==> config.mk <==
export PLATFORM = ihp-sg13g2
export DESIGN_NAME = mul4_fitness_scorer
export DESIGN_NICKNAME = d
export VERILOG_FILES = /design/src/rtl/mul4_pkg.sv /design/src/rtl/mul4_popcount64.sv /design/src/rtl/mul4_fitness_scorer.sv
export SDC_FILE = /design/constraint.sdc
export NUM_CORES = 1
export LEC_CHECK = 0
export ABC_AREA = 1
export BUFFER_PORTS_ARGS = -buffer_cell sg13g2_buf_2
export CAP_MARGIN = 10
export CORE_MARGIN = 18
export CORE_UTILIZATION = 40
export CTS_CLUSTER_SIZE = 4
export DETAILED_ROUTE_END_ITERATION = 8
export GPL_TIMING_DRIVEN = 0
export PLACE_DENSITY = 0.67
export SLEW_MARGIN = 10
export SYNTH_ARGS = -nofsm -noshare
export SYNTH_HDL_FRONTEND = slang
export SYNTH_HIERARCHICAL = 1
export SYNTH_SLANG_ARGS = --single-unit
==> constraint.sdc <==
create_clock -name clk -period 8.8 [get_ports clk]
set_clock_uncertainty 0.15 [all_clocks]
set_input_delay 1.76 -clock clk [delete_from_list [all_inputs] [get_ports clk]]
set_output_delay 1.76 -clock clk [all_outputs]
set_load 0.1 [all_outputs]
==> src/rtl/mul4_pkg.sv <==
// ---------------------------------------------------------------------------
// mul4_pkg
// Shared definitions for the 2x2 multiplier fitness scorer.
//   LANES          : test cases carried side by side in one batch
//   BITS_PER_BATCH : output bits compared per batch (4 product bits x LANES)
//   SCORE_W        : width of the run accumulator / score output
//   COUNT_W        : width of a single-batch hit count (0..64)
//   state_t        : scorer FSM states
//   match_vector() : golden 2x2 product per lane, compared against a candidate
// ---------------------------------------------------------------------------
package mul4_pkg;

   localparam int LANES          = 16;
   localparam int BITS_PER_BATCH = 64;
   localparam int SCORE_W        = 16;
   localparam int COUNT_W        = 7;

   typedef enum logic [1:0] {
      IDLE   = 2'd0,
      ACCUM  = 2'd1,
      DRAIN  = 2'd2,
      REPORT = 2'd3
   } state_t;

   // Returns a 1 in every bit position where the candidate output agrees with
   // the golden product. Bit order is {y3, y2, y1, y0}, each LANES wide.
   // p2 excludes the 3*3 lane, whose product 9 has bit 2 clear; only that
   // lane sets p3.
   function automatic logic [BITS_PER_BATCH-1:0] match_vector(
      input logic [LANES-1:0] a1,
      input logic [LANES-1:0] a0,
      input logic [LANES-1:0] b1,
      input logic [LANES-1:0] b0,
      input logic [LANES-1:0] y3,
      input logic [LANES-1:0] y2,
      input logic [LANES-1:0] y1,
      input logic [LANES-1:0] y0
   );
      logic [LANES-1:0] p0;
      logic [LANES-1:0] p1;
      logic [LANES-1:0] p2;
      logic [LANES-1:0] p3;
      p0 = a0 & b0;
      p1 = (a1 & b0) ^ (a0 & b1);
      p2 = a1 & b1 & ~(a0 & b0);
      p3 = a1 & a0 & b1 & b0;
      return ~({y3, y2, y1, y0} ^ {p3, p2, p1, p0});
   endfunction

endpackage

==> src/rtl/mul4_popcount64.sv <==
// ---------------------------------------------------------------------------
// mul4_popcount64
// Purely combinational population count of a 64-bit match vector.
//   bits  : input vector (one bit per compared product bit)
//   count : number of ones in bits, 0..64
// ---------------------------------------------------------------------------
module mul4_popcount64
   import mul4_pkg::*;
(
   input  logic [BITS_PER_BATCH-1:0] bits,
   output logic [COUNT_W-1:0]        count
);

   // Sum nibble counts first so synthesis sees a shallow adder tree rather
   // than one long ripple chain of 64 single-bit additions.
   logic [2:0] nib_count [BITS_PER_BATCH/4];

   always_comb begin
      for (int n = 0; n < BITS_PER_BATCH/4; n++) begin
         nib_count[n] = 3'(bits[4*n])   + 3'(bits[4*n+1])
                      + 3'(bits[4*n+2]) + 3'(bits[4*n+3]);
      end
   end

   always_comb begin
      count = '0;
      for (int n = 0; n < BITS_PER_BATCH/4; n++) begin
         count = count + COUNT_W'(nib_count[n]);
      end
   end

endmodule

==> src/rtl/mul4_fitness_scorer.sv <==
// ---------------------------------------------------------------------------
// mul4_fitness_scorer
// Scores an evolved 2x2 multiplier: each batch carries 16 bit-sliced test
// cases plus the candidate's 4 output bits per case; the scorer counts how
// many of the 64 output bits match the golden product and sums that over a
// run of num_batches batches.
//
// Ports
//   clk, rst_n          : clock, synchronous active-low reset
//   start, num_batches  : begin a run of num_batches batches (IDLE only)
//   in_valid, in_ready  : batch handshake (accepted on in_valid && in_ready)
//   a1, a0, b1, b0      : bit-sliced operands, lane i = {a1[i],a0[i]} etc.
//   y3, y2, y1, y0      : bit-sliced candidate product
//   score, perfect      : run result, valid while out_valid
//   out_valid, out_ready: result handshake
//
// Batch counts above MAX_BATCHES are clamped to MAX_BATCHES.
// ---------------------------------------------------------------------------
module mul4_fitness_scorer
   import mul4_pkg::*;
#(
   parameter int MAX_BATCHES = 255
)
(
   input  logic               clk,
   input  logic               rst_n,
   input  logic               start,
   input  logic [7:0]         num_batches,
   input  logic               in_valid,
   output logic               in_ready,
   input  logic [LANES-1:0]   a1,
   input  logic [LANES-1:0]   a0,
   input  logic [LANES-1:0]   b1,
   input  logic [LANES-1:0]   b0,
   input  logic [LANES-1:0]   y3,
   input  logic [LANES-1:0]   y2,
   input  logic [LANES-1:0]   y1,
   input  logic [LANES-1:0]   y0,
   output logic [SCORE_W-1:0] score,
   output logic               perfect,
   output logic               out_valid,
   input  logic               out_ready
);

   state_t                    state;
   state_t                    state_next;
   logic [7:0]                remaining;
   logic [7:0]                batches;
   logic [7:0]                start_count;
   logic                      accept;
   logic                      run_start;
   logic                      s1_valid;
   logic [BITS_PER_BATCH-1:0] s1_match;
   logic [COUNT_W-1:0]        s1_hits;
   logic [SCORE_W-1:0]        acc;
   logic [SCORE_W-1:0]        perfect_target;

   // Clamp the requested run length to the configured maximum.
   assign start_count = (num_batches > 8'(MAX_BATCHES)) ? 8'(MAX_BATCHES)
                                                        : num_batches;

   assign run_start = (state == IDLE) && start;
   assign in_ready  = (state == ACCUM) && (remaining != 8'd0);
   assign accept    = in_valid && in_ready;

   // State register.
   always_ff @(posedge clk) begin
      if (!rst_n) begin
         state <= IDLE;
      end else begin
         state <= state_next;
      end
   end

   // Next-state logic. ACCUM is left on the edge that accepts the final
   // batch; DRAIN gives stage 2 one edge to fold that batch into acc before
   // the result is presented.
   always_comb begin
      state_next = state;
      out_valid  = 1'b0;
      case (state)
         IDLE: begin
            if (start) begin
               state_next = (start_count == 8'd0) ? REPORT : ACCUM;
            end
         end
         ACCUM: begin
            if (accept && (remaining == 8'd1)) begin
               state_next = DRAIN;
            end
         end
         DRAIN: begin
            state_next = REPORT;
         end
         REPORT: begin
            out_valid = 1'b1;
            if (out_ready) begin
               state_next = IDLE;
            end
         end
         default: begin
            state_next = IDLE;
         end
      endcase
   end

   // Run bookkeeping: batches remembers the run length for the perfect test,
   // remaining counts down one per accepted batch.
   always_ff @(posedge clk) begin
      if (!rst_n) begin
         remaining <= 8'd0;
         batches   <= 8'd0;
      end else if (run_start) begin
         remaining <= start_count;
         batches   <= start_count;
      end else if (accept) begin
         remaining <= remaining - 8'd1;
      end
   end

   // Stage 1: capture the match vector of the accepted batch.
   always_ff @(posedge clk) begin
      if (!rst_n) begin
         s1_valid <= 1'b0;
         s1_match <= '0;
      end else begin
         s1_valid <= accept;
         if (accept) begin
            s1_match <= match_vector(a1, a0, b1, b0, y3, y2, y1, y0);
         end
      end
   end

   mul4_popcount64 u_popcount (
      .bits  (s1_match),
      .count (s1_hits)
   );

   // Stage 2: fold the stage-1 hit count into the run accumulator. A new
   // run cannot start while stage 1 is occupied, so the clear never races
   // an addition.
   always_ff @(posedge clk) begin
      if (!rst_n) begin
         acc <= '0;
      end else if (run_start) begin
         acc <= '0;
      end else if (s1_valid) begin
         acc <= acc + SCORE_W'(s1_hits);
      end
   end

   // Result outputs are forced to zero outside REPORT so a partially
   // accumulated score is never visible.
   assign perfect_target = {2'b00, batches, 6'b000000};
   assign score          = out_valid ? acc : '0;
   assign perfect        = out_valid && (batches != 8'd0) && (acc == perfect_target);

endmodule

Yosys cells after proc, flatten, opt, wreduce, memory -nomap -nowiden
Index checks and enable logic that the tools add are counted.
{ "totals": {"reg_bits": 99, "latch_bits": 0, "ramBits": 0, "rom_bits": 0, "in_bits": 141, "out_inout_bits": 19, "elab_cells": 114, "n_memories": 0} }
{ "op_classes": {"n_addsub": 65, "n_mul": 0, "div_mod_pow": 0, "magnitude_cmp": 0, "eq_ne": 8, "n_shift": 0, "muxes": 9, "n_bitwise": 13, "reduce_logical": 13} }
{ "ops": {"columns": ["operator", "count"], "rows": [
  ["AND 16 bit", 8],
  ["adder 7 x 3 -> 7 bit", 14],
  ["adder 3 x 1 -> 3 bit", 32],
  ["NOT 64 bit", 1],
  ["XOR 64 bit", 1],
  ["adder 1 x 1 -> 2 bit", 16],
  ["adder 16 x 7 -> 16 bit", 1],
  ["equality test 16 x 14 -> 1 bit", 1],
  ["2-to-1 mux 16 bit", 1],
  ["2-to-1 mux 8 bit", 2],
  ["NOT 16 bit", 1],
  ["nonzero test 8 bit", 2],
  ["XOR 16 bit", 1],
  ["equality test 8 x 1 -> 1 bit, second input constant", 1],
  ["logical NOT 8 bit", 1],
  ["2-to-1 mux 2 bit", 4],
  ["one-hot mux 2 bit (4 select lines)", 1],
  ["subtractor 8 x 1 -> 8 bit, second input constant", 1],
  ["logical AND 1 bit", 6],
  ["adder 3 x 3 -> 4 bit", 1],
  ["equality test 2 bit, second input constant", 2],
  ["!= test 2 bit, second input constant", 2],
  ["AND reduction 3 bit", 1],
  ["equality test 2 x 1 -> 1 bit, second input constant", 1],
  ["other kinds (6)", 6]
]} }

Logic depth before layout (Yosys ltp)
Gate-level depths: netlist of run 1.
{ "logic_depth": {"depth_word": 19, "depth_mapped": 49, "depth_no_buf": 49} }

By module
Netlist of run 1, hierarchy kept.
{ "modules_own_cells": {"columns": ["module", "instances", "cells_each", "area_per_inst_um2", "seq_area_each_um2"], "rows": [
  ["mul4_fitness_scorer", 1, 652, 10124.1, 4849.9],
  ["mul4_popcount64", 1, 401, 3868.3, 0.0]
]} }

Least setup slack after synthesis of run 1
No wires, ideal clock.
{ "synth_timing": {"path_type": "flip-flop to output port", "start": "register state[0]", "end": "output port perfect", "t_arrival_ns": 1.853, "required_ns": 6.890, "setup_slack_ns": 5.037, "path_stages_with_launch": 6, "path_buffers": 1, "cell_sequence": "dfrbpq_1 nand2_1 buf_1 a21oi_1 nand4_1 nor4_1"} }
{ "synth_via": {"elab_chain_cells": 4} }
{ "synth_rtl": {"columns": ["item", "line_no", "source"], "rows": [
  ["start: declaration", "mul4_fitness_scorer.sv:45", "state_t state;"],
  ["start signal: assignment", "mul4_fitness_scorer.sv:71", "state <= state_next;"],
  ["equality test 2 bit", "mul4_fitness_scorer.sv:81", "case (state)"],
  ["2-to-1 mux 1 bit", "mul4_fitness_scorer.sv:81", null],
  ["logical AND 1 bit (2 in a row)", "mul4_fitness_scorer.sv:156", "assign perfect = out_valid && (batches != 8'd0) && (acc == perfect_target);"],
  ["end: declaration", "mul4_fitness_scorer.sv:40", "output logic perfect,"]
]} }
Every way passes these cells.

Worst setup path after layout of run 1
{ "layout_timing": {"start": "register s1_match[16]", "end": "register acc[15]"} }
{ "layout_via": {"elab_chain_cells": 16} }
{ "layout_rtl": {"columns": ["item", "line_no", "source"], "rows": [
  ["start: declaration", "mul4_fitness_scorer.sv:53", "logic [BITS_PER_BATCH-1:0] s1_match;"],
  ["start signal: assignment", "mul4_fitness_scorer.sv:129", "s1_match <= match_vector(a1, a0, b1, b0, y3, y2, y1, y0);"],
  ["adder 1 x 1 -> 2 bit", "mul4_popcount64.sv:20", "nib_count[n] = 3'(bits[4*n]) + 3'(bits[4*n+1])"],
  ["adder 3 x 1 -> 3 bit (2 in a row)", "mul4_popcount64.sv:21", "+ 3'(bits[4*n+2]) + 3'(bits[4*n+3]);"],
  ["adder 7 x 3 -> 7 bit (12 in a row)", "mul4_popcount64.sv:28", "count = count + COUNT_W'(nib_count[n]);"],
  ["named net s1_hits[4]", "mul4_fitness_scorer.sv:54", "logic [COUNT_W-1:0] s1_hits;"],
  ["adder 16 x 7 -> 16 bit", "mul4_fitness_scorer.sv:148", "acc <= acc + SCORE_W'(s1_hits);"],
  ["end signal: assignment", "mul4_fitness_scorer.sv:148", null],
  ["end: declaration", "mul4_fitness_scorer.sv:55", "logic [SCORE_W-1:0] acc;"]
]} }
The timed path passes the listed nets, and every way through them passes these cells.
A chain may end at the register's enable or synchronous reset.

==> out/results.txt, run 1 <==
outcome - finished with violations
failing checks - max-fanout violations
routability congestion estimate - 0.546
DR DRC count - 0
Pleak - 1170 nW
VDD IR max - 2530 µV
Clock Latency Late Sink - 0.30 ns
DR iter-0 viols - 356
starting density of the core - 40.5%
critical path arrival - 4.35 ns
first-pass GRT wire length - 48500 µm
die area - 49700 µm²
Routed Metal2 length - 17200 µm
Relative slew margins - 85.3%
I/O pin cnt - 160
CP Capture Type - flip-flop
Metal4 WL post-DR - 1130 µm
vias per cell - 5.47
Req. time, crit path - 8.83 ns
Cells after Synth - 1053
Syn Area/Cell - 13.3 µm²
area of the core - 34600 µm²
vias in the first global route - 7578
clk slew on worst S/H paths - 0.03 ns
Die X - 223 µm
WL Metal3 - 13600 µm
final wirelength - 32000 µm
maxcap violations - 0
PwrDens - 119 nW/µm²
HPWL after detailed placement - 27300 µm
fraction of layout instances using a drive strength above 1 - 18.1%
post-synth cell types - 32
Setup Total Neg Slack - 0 ns
total grt overflow - 0
final instance area - 17200 µm²
# Taps - 0
area grow syn2layout - 22.6%
Worst path slowest cell - xnor2_1
Final Cycle Share - 49.1%
std cell rows - 49
pins over their fanout limit - 1
CTS tree - built
slowest stage delay, CP - 0.21 ns
most used flip-flop cell after synthesis - dfrbpq_1
fillers - 2122
Max clock buf depth - 2
Setup CP Type - reg -> reg
largest net degree at the start of global routing - 17
Antenna Violating Nets Remaining - 0
placed inst area - 16300 µm²
gr usage total - 8.62%
HP Class - reg -> reg
Final min period - 4.32 ns
post-CTS sizing - 0
Final Hold Viols - 0
Seq/Total Area, Yosys - 34.7%
nets - 1497
Syn Std Cell Area - 14000 µm²
Post-CTS Repair Setup Buffers - 0
CTS Buf Count - 17
Vias - 7476
synthesized flop and latch total - 99
CP dominant cell by count - nand3_1
RSZ-0062 raised after global routing - false
Ant. Diodes - 0
Pre-antenna DRT Iters - 4
Worst-Margin Slew - 0.368 ns
Syn. warnings - 4
Chip Height - 223 µm
Hold-fix buffers, CTS - 0
Num Clock Sinks - 99
Setup crit start kind - flip-flop
Max Clk Rate - 0.232 GHz
antenna violations before repair - 0
H-tree depth reported by CTS - 4
number of I/O port buffers - 158
final-report setup violation count - 0
fin. max-slew vios - 0
crit path max fanout - 5
DR WL/cell - 23.4 µm
Root Driver - buf_8
## kinds of logic after synthesis
family / share of synthesized area (%)
AO/OA/AOI/OAI: 15.0
XOR/XNOR: 17.7
buffers and inverters: 5.98
flip-flops: 34.7
other: 0.0519
AND/OR/NAND/NOR: 26.6
## layout by cell type, fill, tap and decap left out, drive strengths merged, types with 37 or more instances in the layout
cell / synthesis / layout
nand2: 183 / 183
nor2: 63 / 63
nand3: 79 / 79
tiehi: 1 / 99
buf: 30 / 233
a21oi: 119 / 119
xor2: 55 / 55
nand2b: 37 / 37
dfrbpq: 99 / 99
inv: 90 / 103
o21ai: 95 / 95
xnor2: 116 / 116
## cell usage after synthesis, types with 12 or more instances
| master | number | area, µm² |
|---|---|---|
| dfrbpq_1 | 99 | 4850 |
| nand3_1 | 79 | 717 |
| buf_1 | 12 | 87.1 |
| nor2_1 | 57 | 414 |
| nand2_1 | 151 | 1100 |
| o21ai_1 | 95 | 862 |
| inv_1 | 84 | 457 |
| nand2b_1 | 35 | 318 |
| xor2_1 | 55 | 798 |
| buf_4 | 13 | 189 |
| nand2_2 | 32 | 348 |
| and2_1 | 20 | 181 |
| nor2b_1 | 18 | 163 |
| xnor2_1 | 116 | 1680 |
| a21oi_1 | 114 | 1030 |
## metrics by stage
| step | setup WS (ns) | instances | total power (W) | hold WS [ns] | utilization, % |
|---|---|---|---|---|---|
| 2_1_floorplan | 5.04 | 1151 | 0.00145 | 0.124 | - |
| 3_3_place_gp | 4.63 | 1309 | 0.00157 | 0.145 | 46.7 |
| 3_5_place_dp | 4.53 | 1337 | 0.00161 | 0.146 | 47.2 |
| 4_1_cts | 4.52 | 1367 | 0.00204 | 0.155 | 49.6 |
| 5_1_grt | 4.06 | 1367 | 0.00217 | 0.178 | 49.6 |
| 6_report | 4.48 | 1367 | 0.00204 | 0.157 | 49.6 |
## worst paths after layout
| path | endpoint | cells past startpoint | slack [ns] | startpoint |
|---|---|---|---|---|
| worst max register to register | acc[15]$_SDFFE_PP0P_ | 34 | 4.48 | s1_match[16]$_SDFFE_PN0P_ |
| worst min-delay path | acc[7]$_SDFFE_PP0P_ | 2 | 0.16 | acc[7]$_SDFFE_PP0P_ |
| worst min register to register | acc[7]$_SDFFE_PP0P_ | 2 | 0.16 | acc[7]$_SDFFE_PP0P_ |
| worst max-delay path | acc[15]$_SDFFE_PP0P_ | 34 | 4.48 | s1_match[16]$_SDFFE_PN0P_ |
## cell type report
cell class / count / area [µm²] / area share [%]
Clock inverter: 13 / 70.8 / 0.412
Multi-Input combinational cell: 833 / 8300 / 48.4
Clock buffer: 17 / 749 / 4.37
Buffer: 30 / 336 / 1.96
Sequential cell: 99 / 4850 / 28.3
Timing Repair Buffer: 186 / 1640 / 9.54
Tie cell: 99 / 719 / 4.19
Inverter: 90 / 501 / 2.92
## layer usage
layer	up-vias	part of all wire, %	global-route usage, %
Metal5	-	0	0
Metal1	4030	-	-
Metal2	3297	54	21.6
Metal3	149	43	13.6
Metal4	0	3.5	0.168
## registers in the layout, indices dropped and copies added, names as in the netlist
name / cells
acc: 16
batches: 8
remaining: 8
s1_match: 64
s1_valid: 1
state: 2
## worst max-delay path: cells and delay by family, from the launching register on
| family | cells | cell delay (ns) |
|---|---|---|
| and+or+nand+nor | 21 | 1.88 |
| DFF | 1 | 0.20 |
| buffers and inverters | 1 | 0.11 |
| xor gates and xnor gates | 9 | 1.53 |
| AOI/OAI and AO/OA | 3 | 0.33 |
## power by group
| group | internal (W) | switching, W | total (W) |
|---|---|---|---|
| combinational | 0.000395 | 0.000535 | 0.000931 |
| clock | 0.000277 | 0.000146 | 0.000424 |
| sequential | 0.000662 | 0.0000222 | 0.000684 |
| total | 0.00133 | 0.000704 | 0.00204 |
Power figures use the tool's default switching activity.
==> run 2, diff against run 1 <==
clock period = 4.3 ns   (was 8.8 ns; I/O delays follow)
==> run 2 against run 1 <==
Net effect:
- sequential power up 100%
- the run still ends with max-fanout violations unresolved
- routed wire length up 0.72%
- hold slack better by 0.00055 ns
- sequential share of layout area down 0.31 points
==> out/results.txt, run 2 (same netlist as run 1, synthesis figures left out) <==
H-tree depth reported by CTS - 4 (unchanged)
die area - 49700 µm² (unchanged)
Power Total - 0.00422 W (+110%)
Reg power frac - 33.2% (-0.3 points)
Post-Place Cells - 1337 (unchanged)
Worst Setup SP - s1_match[17]$_SDFFE_PN0P_
Die X - 223 µm (unchanged)
endpoint of the worst register-to-register path - acc[15]$_SDFFE_PP0P_
Largest Register - s1_match
antenna violations before repair - 0 (unchanged)
fraction of layout instances using a drive strength above 1 - 19.0% (+0.91 points)
Max Clk Rate - 0.234 GHz (+1.1%)
HPWL after detailed placement - 27300 µm (unchanged)
VDD IR max - 5190 µV (+110%)
pins over their fanout limit - 1 (unchanged)
number of I/O port buffers - 158 (unchanged)
RSZ-0062 raised after global routing - true
outcome - finished with violations
gr usage total - 8.62% (unchanged)
PnR worst setup slack - 0.0284 ns (-4.45 ns)
final wirelength - 32200 µm (+0.72%)
CTS tree - built
Sw Pwr - 0.00146 W (+110%)
Clock Latency Late Sink - 0.30 ns (about the same)
reg2reg setup slack - 0.03 ns (-4.45 ns)
worst reg2reg path depth - 35 (+2.9%)
critical path arrival - 4.30 ns (-0.05 ns)
CP Capture Type - flip-flop
Comb power frac - 46.3% (+0.6 points)
Pleak - 1160 nW (-1.0%)
Post-Layout Cell Count - 1386 (+1.4%)
total grt overflow - 0 (unchanged)
fin. max-slew vios - 0 (unchanged)
Worst Hold Endpoint - acc[7]$_SDFFE_PP0P_
clock power share - 20.5% (-0.3 points)
Req. time, crit path - 4.33 ns (-4.50 ns)
max FFs per register - 64 (unchanged)
# Taps - 0 (unchanged)
DR DRC count - 0 (unchanged)
Num Clock Sinks - 99 (unchanged)
maxcap violations - 0 (unchanged)
CTS Buf Count - 17 (unchanged)
Pre-antenna DRT Iters - 4 (unchanged)
Ant. Diodes - 0 (unchanged)
vias per cell - 5.49 (+0.44%)
Regs by FF count - s1_match x64, acc x16
routability congestion estimate - 0.546 (unchanged)
DR WL/cell - 23.2 µm (-0.66%)
first-pass GRT wire length - 48500 µm (unchanged)
DR iter-0 viols - 354 (-0.56%)
Worst path slowest cell - dfrbpq_2
clk slew on worst S/H paths - 0.03 ns (about the same)
Setup crit start kind - flip-flop
most frequent cells in the layout - 164 x buf_2, 147 x nand2_1, 116 x xnor2_1
Setup CP Type - reg -> reg
Hold Crit Depth - 2 (unchanged)
fillers - 2123 (+0.047%)
area occupied by multi-input gates - 8340 µm² (+0.48%)
Final Util - 50.2% (+0.59 points)
I/O pin cnt - 160 (unchanged)
Antenna Violating Nets Remaining - 0 (unchanged)
vias in the first global route - 7578 (unchanged)
Net Sw Frac - 34.5% (about the same)
Internal Power - 0.00276 W (+110%)
starting density of the core - 40.5% (unchanged)
CP dominant cell by count - nand3_1
Hold-fix buffers, CTS - 0 (unchanged)
Final Cycle Share - 99.3% (+50 points)
Chip Height - 223 µm (unchanged)
min-delay src - acc[7]$_SDFFE_PP0P_
Root Driver - buf_8
failing checks - max-fanout violations
Vias - 7613 (+1.8%)
Reg area - 4850 µm² (about the same)
nets - 1516 (+1.3%)
PwrDens - 243 nW/µm² (+100%)
area of the core - 34600 µm² (unchanged)
Worst-Margin Slew - 0.312 ns (-0.0562 ns)
final-report setup violation count - 0 (unchanged)
worst hold slack - 0.158 ns (+0.000551 ns)
Relative slew margins - 87.5% (+2.2 points)
slowest stage delay, CP - 0.20 ns (about the same)
area grow syn2layout - 24.1%
DP Worst Slack - 0.0318 ns (-4.50 ns)
largest net degree at the start of global routing - 17 (unchanged)
Final Hold Viols - 0 (unchanged)
r2r startpoint - s1_match[17]$_SDFFE_PN0P_
std cell rows - 49 (unchanged)
most common cell after layout, fill and taps aside - buf_2
Final min period - 4.27 ns (-0.0453 ns)
HP Class - reg -> reg
Max clock buf depth - 2 (unchanged)
crit path max fanout - 5 (unchanged)
==> run 2: cell types whose count changed in the layout (fill, tap and decap cells not counted), sizes merged <==
cell  previous run  this run
buf            233       252
==> run 2: worst max-delay path by stage <==
| stage | endpoint | slack [ns] | depth (start not counted) |
|---|---|---|---|
| floorplan | acc[15]$_SDFFE_PP0P_ | 0.56 | 34 |
| global placement | acc[15]$_SDFFE_PP0P_ | 0.13 | 34 |
| detailed placement | acc[15]$_SDFFE_PP0P_ | 0.03 | 34 |
| CTS | acc[15]$_SDFFE_PP0P_ | 0.02 | 34 |
| global route | acc[15]$_SDFFE_PP0P_ | -0.32 | 35 |
| finish | acc[15]$_SDFFE_PP0P_ | 0.03 | 35 |
==> run 2: cell type report <==
type                    instances  share of cell area [%]
repair buffers                205                    10.3
clock inverters                13                   0.407
clock buffers                  17                    4.32
tie cells                      99                    4.14
flip-flops and latches         99                    27.9
multi-input cells             833                    48.0
plain buffers                  30                    1.93
inverters                      90                    2.92
==> run 2: timing repair <==
item	CTS	global route
endpoints found under the hold margin	0	0
resized for setup	0	14
setup buffers	0	19
setup endpoints to repair	0	11
==> run 2: metrics by stage <==
stage	TNS (ns)	instance area [µm²]
final	0	17400
after global routing	-2.35	17400
after CTS	0	17200
after detailed placement	0	16300
after global placement	0	16100
after floorplan	0	14700
==> run 2: critical path, delay by kind of cell, from the launching register on <==
kind                      cells  cell delay, ns
xor gates and xnor gates      9            1.55
DFF                           1            0.20
and+or+nand+nor              21            1.80
AOI/OAI and AO/OA             3            0.31
buffers and inverters         2            0.14
==> run 2: power groups by stage <==
stage | Sequential, W | Combinational (W) | Clock (W)
CTS | 0.00140 | 0.00189 | 0.000880
global placement | 0.00141 | 0.00181 | 0
floorplan | 0.00140 | 0.00156 | 0
detailed placement | 0.00141 | 0.00188 | 0
global route | 0.00141 | 0.00217 | 0.000916
finish | 0.00140 | 0.00196 | 0.000866
==> run 2: metal layers <==
metal / track usage, % / vias to the layer above / routed length (µm)
Metal1: - / 4069 / -
Metal2: 21.6 / 3351 / 17100
Metal3: 13.6 / 193 / 13800
Metal4: 0.168 / 0 / 1370
Metal5: 0 / - / 0
==> run 3, diff against run 2 <==
==> constraint.sdc (replaced) <==
create_clock -name clk -period 4.3 [get_ports clk]
set_clock_uncertainty 0.15 [all_clocks]
set_input_delay 0.215 -clock clk [delete_from_list [all_inputs] [get_ports clk]]
set_output_delay 0.215 -clock clk [all_outputs]
set_load 0.1 [all_outputs]
==> run 3 against run 2 <==
Net effect:
- the run still ends with max-fanout violations unresolved
- final cell count grew 2.7%
- fmax is 0.25% higher
- hold slack worse by 0.15 ns
- routed wire length increased by 2.3%
- combinational power barely moved
- sequential share of layout area decreased by 0.94 points
- utilization increased by 1.7 points
- sequential cell count unchanged
- largest cell class unchanged
- highest routed layer unchanged
==> out/results.txt, run 3 (same netlist as run 1, synthesis figures left out) <==
total grt overflow - 0 (unchanged)
area grow syn2layout - 28.4%
Final Hold Viols - 0 (unchanged)
Chip Height - 223 µm (unchanged)
PwrDens - 236 nW/µm² (-2.8%)
final wirelength - 32900 µm (+2.3%)
gr usage total - 8.80% (+0.18 points)
CP Capture Type - flip-flop
Setup CP Type - reg -> reg
Reg area - 4850 µm² (unchanged)
crit path max fanout - 5 (unchanged)
Max Clk Rate - 0.235 GHz (+0.25%)
number of I/O port buffers - 158 (unchanged)
die area - 49700 µm² (unchanged)
Root Driver - buf_8
Pleak - 1130 nW (-1.9%)
Num Clock Sinks - 99 (unchanged)
Relative slew margins - 87.7% (+0.12 points)
Pre-antenna DRT Iters - 4 (unchanged)
area of the core - 34600 µm² (unchanged)
std cell rows - 49 (unchanged)
worst hold slack - 0.0116 ns (-0.146 ns)
Final Cycle Share - 99.1% (-0.25 points)
DR DRC count - 0 (unchanged)
DR iter-0 viols - 375 (+5.9%)
min-delay src - y1[10]
HPWL after detailed placement - 27300 µm (unchanged)
antenna violations before repair - 0 (unchanged)
CP dominant cell by count - nand3_1
RSZ-0062 raised after global routing - true
Vias - 7799 (+2.4%)
Req. time, crit path - 4.33 ns (about the same)
pins over their fanout limit - 1 (unchanged)
CTS Buf Count - 17 (unchanged)
placed inst area - 16300 µm² (unchanged)
Crit path buffers/inverters - 2 (unchanged)
Setup crit start kind - flip-flop
Die X - 223 µm (unchanged)
first-pass GRT wire length - 49700 µm (+2.4%)
failing checks - max-fanout violations
CP delay by family, top - simple AND/OR/NAND/NOR gates
clk slew on worst S/H paths - 0.03 ns (about the same)
max FFs per register - 64 (unchanged)
Max clock buf depth - 2 (unchanged)
routability congestion estimate - 0.546 (unchanged)
Worst path slowest cell - dfrbpq_2
Largest Register - s1_match
Antenna Violating Nets Remaining - 0 (unchanged)
endpoint of the worst register-to-register path - acc[15]$_SDFFE_PP0P_
Ant. Diodes - 0 (unchanged)
final instance area - 18000 µm² (+3.5%)
Final Util - 52.0% (+1.7 points)
Hold Crit Depth - 3 (+1)
H-tree depth reported by CTS - 4 (unchanged)
fillers - 2065 (-2.7%)
fraction of layout instances using a drive strength above 1 - 18.6% (-0.50 points)
critical path arrival - 4.29 ns (about the same)
Clock Latency Late Sink - 0.30 ns (about the same)
HP Class - in -> reg
nets - 1553 (+2.4%)
slowest stage delay, CP - 0.20 ns (about the same)
area occupied by multi-input gates - 8340 µm² (unchanged)
fin. max-slew vios - 0 (unchanged)
DR WL/cell - 23.1 µm (-0.36%)
outcome - finished with violations
VDD IR max - 5210 µV (+0.39%)
most frequent cells in the layout - 164 x buf_2, 147 x nand2_1, 116 x xnor2_1
most common cell after layout, fill and taps aside - buf_2
Worst-Margin Slew - 0.309 ns (-0.00293 ns)
maxcap violations - 0 (unchanged)
Power Total - 0.00425 W (+0.57%)
vias per cell - 5.48 (-0.22%)
Worst Hold Endpoint - s1_match[26]$_SDFFE_PN0P_
# Taps - 0 (unchanged)
reg2reg setup slack - 0.04 ns (about the same)
I/O pin cnt - 160 (unchanged)
largest net degree at the start of global routing - 17 (unchanged)
Final min period - 4.26 ns (-0.0106 ns)
Regs by FF count - s1_match x64, acc x16
r2r startpoint - s1_match[17]$_SDFFE_PN0P_
worst reg2reg path depth - 35 (unchanged)
final-report setup violation count - 0 (unchanged)
CTS tree - built
vias in the first global route - 7734 (+2.1%)
starting density of the core - 40.5% (unchanged)
[run 3: layout make-up]
class / count / share of cell area (%)
multi-input cells: 833 / 46.4
flip-flops and latches: 99 / 27.0
repair buffers: 242 / 13.3
clock buffers: 17 / 4.17
tie cells: 99 / 4.00
inverters: 90 / 2.82
plain buffers: 30 / 1.87
clock inverters: 13 / 0.394
[run 3: worst min-delay path: stages]
cell and delay (ns):
buf_2 0.06, xnor2_1 0.09, a21oi_1 0.07
[run 3: repair_timing]
item                                    CTS  global route
setup buffers                             0            19
endpoints found under the hold margin    41             1
resized for setup                         0            14
endpoints found under the setup margin    0            11
hold buffers                             36             1
[run 3: worst max path at each step]
stage	startpoint	endpoint	slack, ns	depth (start not counted)
2_1_floorplan	s1_match[16]$_SDFFE_PN0P_	acc[15]$_SDFFE_PP0P_	0.56	34
3_3_place_gp	s1_match[16]$_SDFFE_PN0P_	acc[15]$_SDFFE_PP0P_	0.13	34
3_5_place_dp	s1_match[16]$_SDFFE_PN0P_	acc[15]$_SDFFE_PP0P_	0.03	34
4_1_cts	s1_match[16]$_SDFFE_PN0P_	acc[15]$_SDFFE_PP0P_	0.02	34
5_1_grt	s1_match[17]$_SDFFE_PN0P_	acc[15]$_SDFFE_PP0P_	-0.32	35
6_report	s1_match[17]$_SDFFE_PN0P_	acc[15]$_SDFFE_PP0P_	0.04	35
[run 3: metal layers]
layer / wire [µm] / GRT usage, % / vias to the layer above
Metal2: 17700 / 22.4 / 3456
Metal4: 1460 / 0.168 / 0
Metal1: - / - / 4141
Metal3: 13800 / 13.6 / 202
Metal5: 0 / 0 / -
[run 3: stage by stage]
stage	setup WS (ns)	setup TNS, ns	instances
2_1_floorplan	0.557	0	1151
4_1_cts	0.0167	0	1403
3_3_place_gp	0.131	0	1309
6_report	0.0390	0	1423
3_5_place_dp	0.0318	0	1337
5_1_grt	-0.316	-2.35	1423
[run 3: power by group]
group | internal [W] | switching, W | total (W)
logic | 0.000861 | 0.00112 | 0.00198
clock network | 0.000566 | 0.000299 | 0.000866
registers | 0.00135 | 0.0000450 | 0.00140
total | 0.00278 | 0.00146 | 0.00425
